<file path="config.mk">
export PLATFORM = ihp-sg13g2
export DESIGN_NAME = countdown_counter_4bits
export DESIGN_NICKNAME = d
export VERILOG_FILES = /design/src/rtl/countdown_counter_4bits.sv
export SDC_FILE = /design/constraint.sdc
export NUM_CORES = 1
export LEC_CHECK = 0
export BUFFER_PORTS_ARGS = -buffer_cell sg13g2_buf_2
export CORE_AREA = 22 22 85 88
export DETAILED_ROUTE_END_ITERATION = 8
export DIE_AREA = 0 0 107 110
export PLACE_DENSITY = 0.48
export SYNTH_ARGS = -nofsm -noshare
export SYNTH_HDL_FRONTEND = slang
export SYNTH_SLANG_ARGS = --single-unit
</file>
<file path="constraint.sdc">
create_clock -name clk -period 2.1 [get_ports clk]
set_input_delay 0.21 -clock clk [delete_from_list [all_inputs] [get_ports clk]]
set_output_delay 0.21 -clock clk [all_outputs]
set_load 0.03 [all_outputs]
</file>
<file path="src/rtl/countdown_counter_4bits.sv">
// countdown_counter_4bits: loadable down-counter with one-shot / auto-reload modes.
// Q counts a loaded value down to 0. In one-shot mode it stops there (EXPIRED).
// In auto-reload mode it restarts from the captured reload value.
// done is a registered one-cycle pulse when Q passes through 0.
// rbo is a combinational borrow output for cascading counters.
module countdown_counter_4bits #(
  parameter int          WIDTH      = 4,
  parameter int unsigned RELOAD_RST = 3
) (
  input  logic             clk,
  input  logic             rst,
  input  logic             enb,
  input  logic [1:0]       modo,
  input  logic [WIDTH-1:0] data,
  output logic [WIDTH-1:0] Q,
  output logic             busy,
  output logic             done,
  output logic             rbo
);

  localparam logic [1:0] MODO_ONESHOT = 2'b00;
  localparam logic [1:0] MODO_LOAD    = 2'b01;
  localparam logic [1:0] MODO_AUTO    = 2'b10;
  localparam logic [1:0] MODO_HOLD    = 2'b11;

  localparam logic [WIDTH-1:0] RELOAD_INIT = WIDTH'(RELOAD_RST);

  typedef enum logic [1:0] {
    IDLE    = 2'b00,
    RUN     = 2'b01,
    EXPIRED = 2'b10
  } state_t;

  state_t           state, state_nxt;
  logic [WIDTH-1:0] q_nxt;
  logic [WIDTH-1:0] reload, reload_nxt;
  logic             done_nxt;
  logic             q_zero;
  logic             counting_mode;

  assign q_zero        = (Q == '0);
  assign counting_mode = (modo == MODO_ONESHOT) || (modo == MODO_AUTO);

  // State, count, reload value and done pulse registers
  always_ff @(posedge clk or posedge rst) begin
    if (rst) begin
      state  <= IDLE;
      Q      <= '0;
      reload <= RELOAD_INIT;
      done   <= 1'b0;
    end else begin
      state  <= state_nxt;
      Q      <= q_nxt;
      reload <= reload_nxt;
      done   <= done_nxt;
    end
  end

  // Next-state logic.
  // When enb is low, everything holds and done drops.
  // A decrement is never applied at Q==0, so the counter cannot wrap to all-ones.
  always_comb begin
    state_nxt  = state;
    q_nxt      = Q;
    reload_nxt = reload;
    done_nxt   = 1'b0;
    if (enb) begin
      case (modo)
        MODO_LOAD: begin
          q_nxt      = data;
          reload_nxt = data;
          state_nxt  = RUN;
        end
        MODO_ONESHOT: begin
          if (state == RUN) begin
            if (!q_zero) begin
              q_nxt = Q - 1'b1;
            end else begin
              done_nxt  = 1'b1;
              state_nxt = EXPIRED;
            end
          end
        end
        MODO_AUTO: begin
          if (state == RUN) begin
            if (!q_zero) begin
              q_nxt = Q - 1'b1;
            end else begin
              // Terminal count: reload and pulse done.
              // If reload is 0, this repeats every enabled cycle.
              q_nxt    = reload;
              done_nxt = 1'b1;
            end
          end else begin
            // Start from IDLE/EXPIRED: one cycle to present the reload value
            q_nxt     = reload;
            state_nxt = RUN;
          end
        end
        MODO_HOLD: begin
          // Hold: Q, state and reload keep their values; done stays at its default 0
        end
        default: begin
        end
      endcase
    end
  end

  assign busy = (state == RUN);
  assign rbo  = enb && busy && q_zero && counting_mode;

endmodule
</file>
== Word level (Yosys, flattened, before mapping) ==
Cells that the tools add are included.
Cells by class
  eq/ne operators: 7
  $add $sub $neg: 1
  muxes and demuxes: 13
  reductions and logical operators: 11
Operator list (count)
  $mux 4: 4
  $pmux 4 s3: 1
  $ne 2x2->1 const B: 4
  $mux 2: 3
  $pmux 2 s3: 1
  $reduce_and 5->1: 1
  $eq 2x1->1 const B: 2
  $logic_not 4->1: 1
  $mux 1: 4
  $reduce_and 4->1: 1
  $sub 4x1->4 const B: 1
  $logic_and 1x1->1: 3
  $reduce_bool 3->1: 1
  $eq 2x2->1 const B: 1
  $logic_not 2->1: 1
  $reduce_and 2->1: 1
  $reduce_or 2->1: 1
  $logic_or 1x1->1: 1
Storage, ports and cells
  output and inout port bits: 7
  register bits after elaboration: 11
  word-level logic and storage cells: 36
  bits of input ports: 9

== Depth between registers and ports, before layout ==
Gate-level depths: netlist of the first run.
  depth in word-level cells: 5
  depth in mapped cells: 5
  mapped depth without buffers: 5

== Least setup slack after synthesis of the first run ==
No wires, ideal clock.
  kind: reg2out
  start: register Q[0]
  end: output port rbo
  stages on the path, launching flop included: 5
  path slack: 945 ps
  buffers on the path: 1
  data arrival time: 945 ps
  required time: 1890 ps
  path through: dfrbpq_1 buf_16 nor3_1 nand4_1 nor2_1
Between the ends
  longest elaborated chain between the ends: 3
RTL lines
  from (decl): line 15  | output logic [WIDTH-1:0] Q,
  from (signal assigned): line 53  | Q <= q_nxt;
  $logic_not 4->1: line 41  | assign q_zero = (Q == '0);
  $logic_and 1x1->1 (2 in series): line 110  | assign rbo = enb && busy && q_zero && counting_mode;
  to (decl): line 18  | output logic rbo
No other way between the ends.

== Final worst setup path of the first run ==
  start: register Q[1]
  end: output port rbo
The elaborated chain is that of the path after synthesis.

==> metrics, run 1 <==
fin. max-slew vios=0; Clock Skew=0.0005954 ns; final worst slack=0.7208 ns; cts hold-fix bufs=0; Gate Count Post-Synth=80; Yosys top cell area share=between 40% and 50%; Syn Area/Cell=16.08 um2; Pleak=166.7 nW; post-synthesis mux area share=about 5.6%; Core Rows=17; n_diodes=0; yosys warns=1; # Post-CTS Setup Buffers=0; CTS buffer count=3; clock period minus worst slack=between 1 and 1.5 ns; max-fanout violation count=0; number of DRC markers in iteration 0=53; Tot GR Track Use=3.343%; crit path DAT=1.17 ns; hpwl dp=2107 um; Worst-path clk slew=0.07 ns; GPL Wtd Cong=~0.48; Synth area leaders=dfrbpq_1 (42%), a21oi_1 (6.3%), o21ai_1 (6.3%); root buffer cell=buf_2; Final setup viols=0; die footprint=0.01177 mm2; total number of vias=just under 700; fill count=approximately 280; Worst-Skew Late Latency=approximately 0.17 ns; status=complete, no violations; final net count=between 100 and 150; Simple-Gate Fraction of Synth Area=27.50%; Hold Crit Class=input port to register; Max Fclk=0.7250 GHz; Netlist cell types=30; Worst R2R End=Q[1]$_DFFE_PP0P_; H-tree levels=1; mapped cell area=0.001286 mm2; flop-to-flop setup slack=0.95 ns; CTS tree=built; # resized after CTS=0; launching point of the worst reg2reg path=Q[1]$_DFFE_PP0P_; pin count of the biggest net entering global routing=9; core area=0.004041 mm2; compound-cell area share of the yosys netlist=approximately 17%; Area Growth Syn to Fin=10.72%; Critical Path Sink=rbo; # port buffers=15; FF-to-FF path depth=5; Congestion Overflow GR=0; final instance area=0.001424 mm2; Fin. Hold Viols=0; measured slew at the worst slew-check pin=0.2845 ns; synthesized flop and latch total=11; XOR/XNOR Fraction of Synth Area=1.128%; leading area contributor after synthesis=dfrbpq_1; antenna violations before repair=0; tap cell count=0; Slew headroom=between 80% and 90%; Max Cap Viol=0; RSZ-0062 raised after global routing=no; Peak supply drop=2.068 mV; CP required=~1.9 ns; clk buf depth=2; Crit Path Category=register to output port; Syn Nets=89; share of post-route cells with drive strength above 1=about a quarter; synth cell count leaders=dfrbpq_1 (11), a21oi_1 (9), o21ai_1 (9); CTS Sinks=11; Routed Antenna Nets=0; CP startpoint=Q[1]$_DFFE_PP0P_; io pins=16; ys flop type=dfrbpq_1; pwr dens=475.7 mW/mm2; worst-path maximum fanout=6; Die W=roughly 110 um; first-pass GRT wire length=about 4200 um; DR DRC count=0; sequential-to-total area share from yosys stat=between 40% and 50%; vias in the first global route=658; drt pass-1 iters=4; Post-Route WL=2655 um; main combinational cell family by area after synthesis=simple AND/OR/NAND/NOR gates; hold-critical path depth=2; pre-CTS WS=0.9292 ns; Placed Area=0.001392 mm2; wire per inst=26.29 um; post-route setup TNS=0 ns; DIE HEIGHT=around 110 um; Final period util=65.68%; Starting Density=31.84%; crit start category=register; top-count cell post-synth=dfrbpq_1; Via-to-Cell Ratio=6.713; Crit. End Element=output port
[metal layers]
metal | track usage (%) | wire length (um) | part of all wire [%]
Metal5 | 0 | 0 | 0
Metal3 | 5.828 | 1335 | 50
Metal4 | 0 | 43 | 1.6
Metal2 | 7.721 | 1276 | 48
[cell usage in the layout (no fill, tap or decap)]
master,n
nor3_1,3
or3_1,2
or3_2,1
or2_1,1
a21oi_2,1
nand2_1,6
nand2b_1,2
buf_1,4
a21o_1,2
or4_1,1
or2_2,1
inv_2,1
nand4_1,2
nor2_1,5
xor2_1,1
nand2b_2,1
nor2b_1,2
nor4_2,1
a21oi_1,9
a221oi_1,1
o21ai_1,9
nor4_1,1
inv_1,5
buf_2,18
and2_1,3
mux2_1,4
and3_1,1
dfrbpq_1,11
and4_1,1
nand3b_1,1
[worst max-delay path, cell delays in order (launching register included)]
cell,delay (ns)
dfrbpq_1,0.23
buf_1,0.14
nor3_1,0.16
nand4_1,0.23
nor2_1,0.11
buf_2,0.14
[worst min path at each step]
stage | startpoint | slack (ns) | end
after floorplan | reload[0]$_DFFE_PP1P_ | 0.26 | reload[0]$_DFFE_PP1P_
after global placement | reload[1]$_DFFE_PP1P_ | 0.27 | reload[1]$_DFFE_PP1P_
after detailed placement | reload[0]$_DFFE_PP1P_ | 0.28 | reload[0]$_DFFE_PP1P_
after CTS | data[0] | 0.19 | reload[0]$_DFFE_PP1P_
after global routing | data[0] | 0.19 | reload[0]$_DFFE_PP1P_
final | data[0] | 0.19 | reload[0]$_DFFE_PP1P_
[kinds of logic after synthesis]
kind of cell           count (synthesis)
AND/OR/NAND/NOR                       35
AO/OA/AOI/OAI                         22
flip-flops                            11
buffers and inverters                  7
multiplexers                           4
XOR/XNOR                               1
[registers in the layout, summed over array words and instances, names as in the netlist]
signal / cells
Q: 4
state: 2
done: 1
reload: 4
[power breakdown]
group	switching [W]	internal (W)	total (W)
Combinational	0.000128	0.0000950	0.000223
Clock	0.0000464	0.0000301	0.0000766
Sequential	0.0000363	0.000341	0.000378
Total	0.000211	0.000466	0.000677
[stage by stage]
step	instances	power, W	util [%]	hold WS, ns
2_1_floorplan	80	0.0005599	-	0.2603
3_3_place_gp	97	0.0006088	34.44	0.2749
3_5_place_dp	97	0.0006060	34.44	0.2826
4_1_cts	101	0.0006838	35.25	0.1945
5_1_grt	101	0.0007172	35.25	0.1884
6_report	101	0.0006775	35.25	0.1932
[area by class of cell]
class                   count  area, um2  area share [%]
flip-flops and latches     11      538.9           37.83
multi-input cells          62      658.6           46.24
repair buffers             19      165.1           11.59
clock inverters             1      5.443          0.3822
clock buffers               3      27.22           1.911
inverters                   5      29.03           2.038
Note: power is estimated with default switching activity, not from simulation.
==> run 2, diff against run 1 <==
Clock period 2.1 ns to 1.3 ns, I/O delays scaled along.
==> run 2 against run 1 <==
Against the previous run: worst setup slack got worse by 0.59 ns; sequential cell count unchanged; global-route usage about the same; routed wire length decreased by 2.9%; non-clock buffer count increased by 2; die area unchanged; critical path type unchanged; critical endpoint unchanged.
==> metrics, run 2 (synthesized netlist as in run 1, its figures left out) <==
status=complete, no violations; CP required=1.17 ns (-0.72 ns); number of DRC markers in iteration 0=54 (+1.9%); tap cell count=0 (unchanged); Slew headroom=91.69% (+3.0 points); switching part of the total=31.30% (+0.15 points); fin. max-slew vios=0 (unchanged); CP startpoint=Q[1]$_DFFE_PP0P_; CTS tree=built; n_diodes=0 (unchanged); Via-to-Cell Ratio=6.272 (-6.6%); Crit Path Category=register to output port; post-route setup TNS=0 ns (unchanged); pwr dens=763.2 mW/mm2 (+60%); Final period util=90.01%; Clock Skew=0.003911 ns (+0.003316 ns); Core Rows=17 (unchanged); # port buffers=15 (unchanged); Crit. End Element=output port; sequential power share=56.1% (+0.4 points); RSZ-0062 raised after global routing=no; crit start category=register; hpwl dp=2105 um (about the same); CTS Sinks=11 (unchanged); combinational power share=32.4% (-0.6 points); Hold Crit Start=data[0]; antenna violations before repair=0 (unchanged); WHS=0.1004 ns (-0.09282 ns); # resized after CTS=0 (unchanged); most frequent cells in the layout=buf_2 (18), dfrbpq_1 (11), a21oi_1 (9), o21ai_1 (9); root buffer cell=buf_2; placed cells=99 (+2.1%); Fin. Hold Viols=0 (unchanged); fill count=288 (+4.0%); cts hold-fix bufs=0 (unchanged); max-fanout violation count=0 (unchanged); Metal4 wire len=23 um (-47%); first-pass GRT wire length=4161 um (-1.2%); Pleak=163.8 nW (-1.8%); Max Fclk=roughly 0.85 GHz; crit path DAT=1.04 ns (-0.13 ns); final cell count without fillers=103 (+2.0%); drt pass-1 iters=4 (unchanged); Max Cap Viol=0 (unchanged); io pins=16 (unchanged); sw power=0.0003437 W (+63%); die footprint=0.01177 mm2 (unchanged); Power Internal=0.0007542 W (+62%); H-tree levels=1 (unchanged); core area=0.004041 mm2 (unchanged); Die W=107 um (unchanged); measured slew at the worst slew-check pin=0.2084 ns (-0.07605 ns); Worst-Skew Late Latency=0.17 ns (about the same); Post-Route WL=2578 um (-2.9%); Worst-path clk slew=0.07 ns (about the same); vias in the first global route=704 (+7.0%); DR DRC count=0 (unchanged); final net count=113 (+1.8%); top flop regs=Q (4), reload (4), state (2); Peak supply drop=6.779 mV (+230%); Final setup viols=0 (unchanged); Metal2 WL=1217 um (-4.6%); clock period minus worst slack=1.170 ns; Final Core Density=35.61% (+0.36 points); pin count of the biggest net entering global routing=9 (unchanged); Hold Crit Class=input port to register; total number of vias=646 (-4.7%); Area Growth Syn to Fin=11.85%; clock power share=11.6% (+0.3 points); clk buf depth=2 (unchanged); Routed Antenna Nets=0 (unchanged); wire length on Metal3=1337 um (+0.15%); worst-path maximum fanout=7 (+1); hold-critical path depth=2 (unchanged); CTS buffer count=3 (unchanged); most common cell after layout, fill and taps aside=buf_2; # Post-CTS Setup Buffers=0 (unchanged); FF-to-FF path depth=4 (-1); wire per inst=25.03 um (-4.8%); launching point of the worst reg2reg path=Q[3]$_DFFE_PP0P_; share of post-route cells with drive strength above 1=23.30% (-0.46 points); Starting Density=31.84% (unchanged); Congestion Overflow GR=0 (unchanged); GPL Wtd Cong=0.4820 (-0.29%); DIE HEIGHT=110 um (unchanged); Tot GR Track Use=3.307% (-0.036 points); Top Layer Used=Metal4
[run 2: cell count changes in the layout (fill, tap and decap cells not counted)]
cell   before  now
buf_1       4    6
[run 2: through the flow]
step	area (um2)	setup slack (ns)	power, W
finish	1439	0.1299	0.001098
global route	1439	0.006285	0.001159
CTS	1439	0.1200	0.001106
detailed placement	1406	0.2411	0.0009810
global placement	1406	0.2480	0.0009822
floorplan	1286	0.1558	0.0009044
[run 2: layout make-up]
type,instances,area (um2),area share (%)
Clock inverter,1,5.443,0.3783
Inverter,5,29.03,2.018
Multi-Input combinational cell,62,658.6,45.78
Timing Repair Buffer,21,179.6,12.48
Clock buffer,3,27.22,1.892
Sequential cell,11,538.9,37.45
[run 2: power groups by stage]
stage          logic, W  clock network [W]  registers (W)
2_1_floorplan  0.000249                  0       0.000656
3_3_place_gp   0.000358                  0       0.000624
3_5_place_dp   0.000356                  0       0.000625
4_1_cts        0.000359           0.000132       0.000616
5_1_grt        0.000395           0.000140       0.000624
6_report       0.000355           0.000127       0.000616
[run 2: worst max-delay path, cell delays in order, from the launching register on]
cell	delay (ns)
dfrbpq_1	0.26
nor3_1	0.17
nand4_1	0.20
nor2_1	0.10
buf_2	0.14
[run 2: final timing paths]
check | slack (ns) | end
hold reg to reg | 0.30 | reload[1]$_DFFE_PP1P_
max in group asynchronous | 0.77 | Q[1]$_DFFE_PP0P_
setup reg to reg | 0.22 | Q[1]$_DFFE_PP0P_
setup / recovery | 0.13 | rbo
min in group asynchronous | 0.28 | Q[2]$_DFFE_PP0P_
hold / removal | 0.10 | reload[0]$_DFFE_PP1P_
[run 2: metal layers]
metal   vias to the layer above  track usage (%)
Metal4                        0                0
Metal3                        8            6.369
Metal2                      300            6.863
Metal5                        -                0
Metal1                      338                -
==> run 3, diff against run 2 <==
Settings changed: PLACE_DENSITY 0.48 to 0.53.
==> run 3 against run 2 <==
Against the previous run: register-to-register slack better by 0.03 ns; sequential power is 0.8% lower; critical endpoint unchanged; clock skew rose by 0.0017 ns; largest power group unchanged; die area unchanged.
==> metrics, run 3 (synthesized netlist as in run 1, its figures left out) <==
wire length on Metal3=1172 um (-12%); most frequent cells in the layout=buf_2 (18), dfrbpq_1 (11), a21oi_1 (9), o21ai_1 (9); Post-Route WL=2547 um (-1.2%); antenna violations before repair=0 (unchanged); Clock Skew=0.005645 ns (+0.001734 ns); Crit. End Element=output port; hpwl dp=2021 um (-4.0%); Starting Density=31.84% (unchanged); die footprint=0.01177 mm2 (unchanged); CTS buffer count=3 (unchanged); CTS tree=built; max-fanout violation count=0 (unchanged); Die W=107 um (unchanged); Peak supply drop=3.619 mV (-47%); n_diodes=0 (unchanged); Pleak=166.2 nW (+1.4%); tap cell count=0 (unchanged); root buffer cell=buf_2; Routed Antenna Nets=0 (unchanged); RSZ-0062 raised after global routing=no; drt pass-1 iters=4 (unchanged); wire per inst=24.73 um (-1.2%); status=complete, no violations; final net count=113 (unchanged); Crit Path Category=register to output port; pwr dens=759.2 mW/mm2 (-0.52%); fill count=278 (-3.5%); GPL Wtd Cong=0.4724 (-2.0%); core area=0.004041 mm2 (unchanged); Tot GR Track Use=3.145% (-0.16 points); H-tree levels=1 (unchanged); cts hold-fix bufs=0 (unchanged); # resized after CTS=0 (unchanged); Final setup viols=0 (unchanged); DR DRC count=0 (unchanged); Via-to-Cell Ratio=5.981 (-4.6%); number of DRC markers in iteration 0=75 (+39%); Slew headroom=91.75% (about the same); measured slew at the worst slew-check pin=0.2068 ns (-0.001666 ns); fin. max-slew vios=0 (unchanged); Metal2 WL=1313 um (+7.9%); post-route setup TNS=0 ns (unchanged); Congestion Overflow GR=0 (unchanged); top flop regs=Q (4), reload (4), state (2); Core Rows=17 (unchanged); total power=0.001092 W (-0.52%); first-pass GRT wire length=4068 um (-2.2%); clock period minus worst slack=1.148 ns (-0.02245 ns); most common cell after layout, fill and taps aside=buf_2; Worst-path clk slew=0.08 ns (about the same); Metal4 wire len=60 um (+160%); Final period util=88.28% (-1.7 points); crit start category=register; # port buffers=15 (unchanged); vias in the first global route=667 (-5.3%); Fin. Hold Viols=0 (unchanged); share of post-route cells with drive strength above 1=23.30% (unchanged); WHS=0.09255 ns (-0.007876 ns); crit path DAT=1.02 ns (-0.02 ns); pin count of the biggest net entering global routing=9 (unchanged); CP required=1.17 ns (about the same); Max Cap Viol=0 (unchanged); io pins=16 (unchanged); CTS Sinks=11 (unchanged); clk buf depth=2 (unchanged); Max Fclk=0.8714 GHz (+2.0%); Worst-Skew Late Latency=0.17 ns (about the same); DIE HEIGHT=110 um (unchanged); total number of vias=616 (-4.6%); worst-path maximum fanout=8 (+1); Area Growth Syn to Fin=11.85% (unchanged); # Post-CTS Setup Buffers=0 (unchanged); Hold Crit Class=input port to register
run 3: cell counts in the layout (fill, tap and decap cells not counted):
No cell type changed its count.
run 3: area by class of cell:
cell class / count / area (um2) / area share [%]
sequential: 11 / 538.9 / 37.45
clock inverter: 1 / 5.443 / 0.3783
inverter: 5 / 29.03 / 2.018
multi-input combinational: 62 / 658.6 / 45.78
timing repair buffer: 21 / 179.6 / 12.48
clock buffer: 3 / 27.22 / 1.892
run 3: path summary, 6_finish.rpt:
check	start	to	slack, ns	cells after the start
hold / removal	data[1]	reload[1]$_DFFE_PP1P_	0.09	2
setup / recovery	Q[2]$_DFFE_PP0P_	rbo	0.15	4
setup reg to reg	Q[3]$_DFFE_PP0P_	Q[1]$_DFFE_PP0P_	0.25	4
min in group asynchronous	rst	reload[2]$_DFFE_PP0P_	0.31	2
hold reg to reg	reload[0]$_DFFE_PP1P_	reload[0]$_DFFE_PP1P_	0.29	2
max in group asynchronous	rst	Q[0]$_DFFE_PP0P_	0.76	3
run 3: metrics by stage:
step	utilization (%)	setup slack [ns]	area [um2]	instances
3_3_place_gp	34.62	0.2524	1399	98
4_1_cts	35.43	0.1233	1432	102
3_5_place_dp	34.62	0.2617	1399	98
6_report	35.61	0.1524	1439	103
2_1_floorplan	-	0.1558	1286	80
5_1_grt	35.61	0.01034	1439	103
run 3: worst max-delay path, stage by stage, from the launching register on:
cell,delay (ns)
dfrbpq_1,0.26
nor3_1,0.14
nand4_1,0.19
nor2_1,0.11
buf_2,0.14
run 3: layer usage:
metal   part of all wire [%]  vias to the layer above  global-route usage [%]
Metal1                     -                      338                       -
Metal2                    52                      263                   7.761
Metal3                    46                       15                   5.096
Metal4                   2.4                        0                       0
Metal5                     0                        -                       0
run 3: where the power goes:
part	internal, W	total, W	switching (W)
combinational	0.000155	0.000352	0.000197
sequential	0.000551	0.000611	0.0000604
clock	0.0000487	0.000129	0.0000803
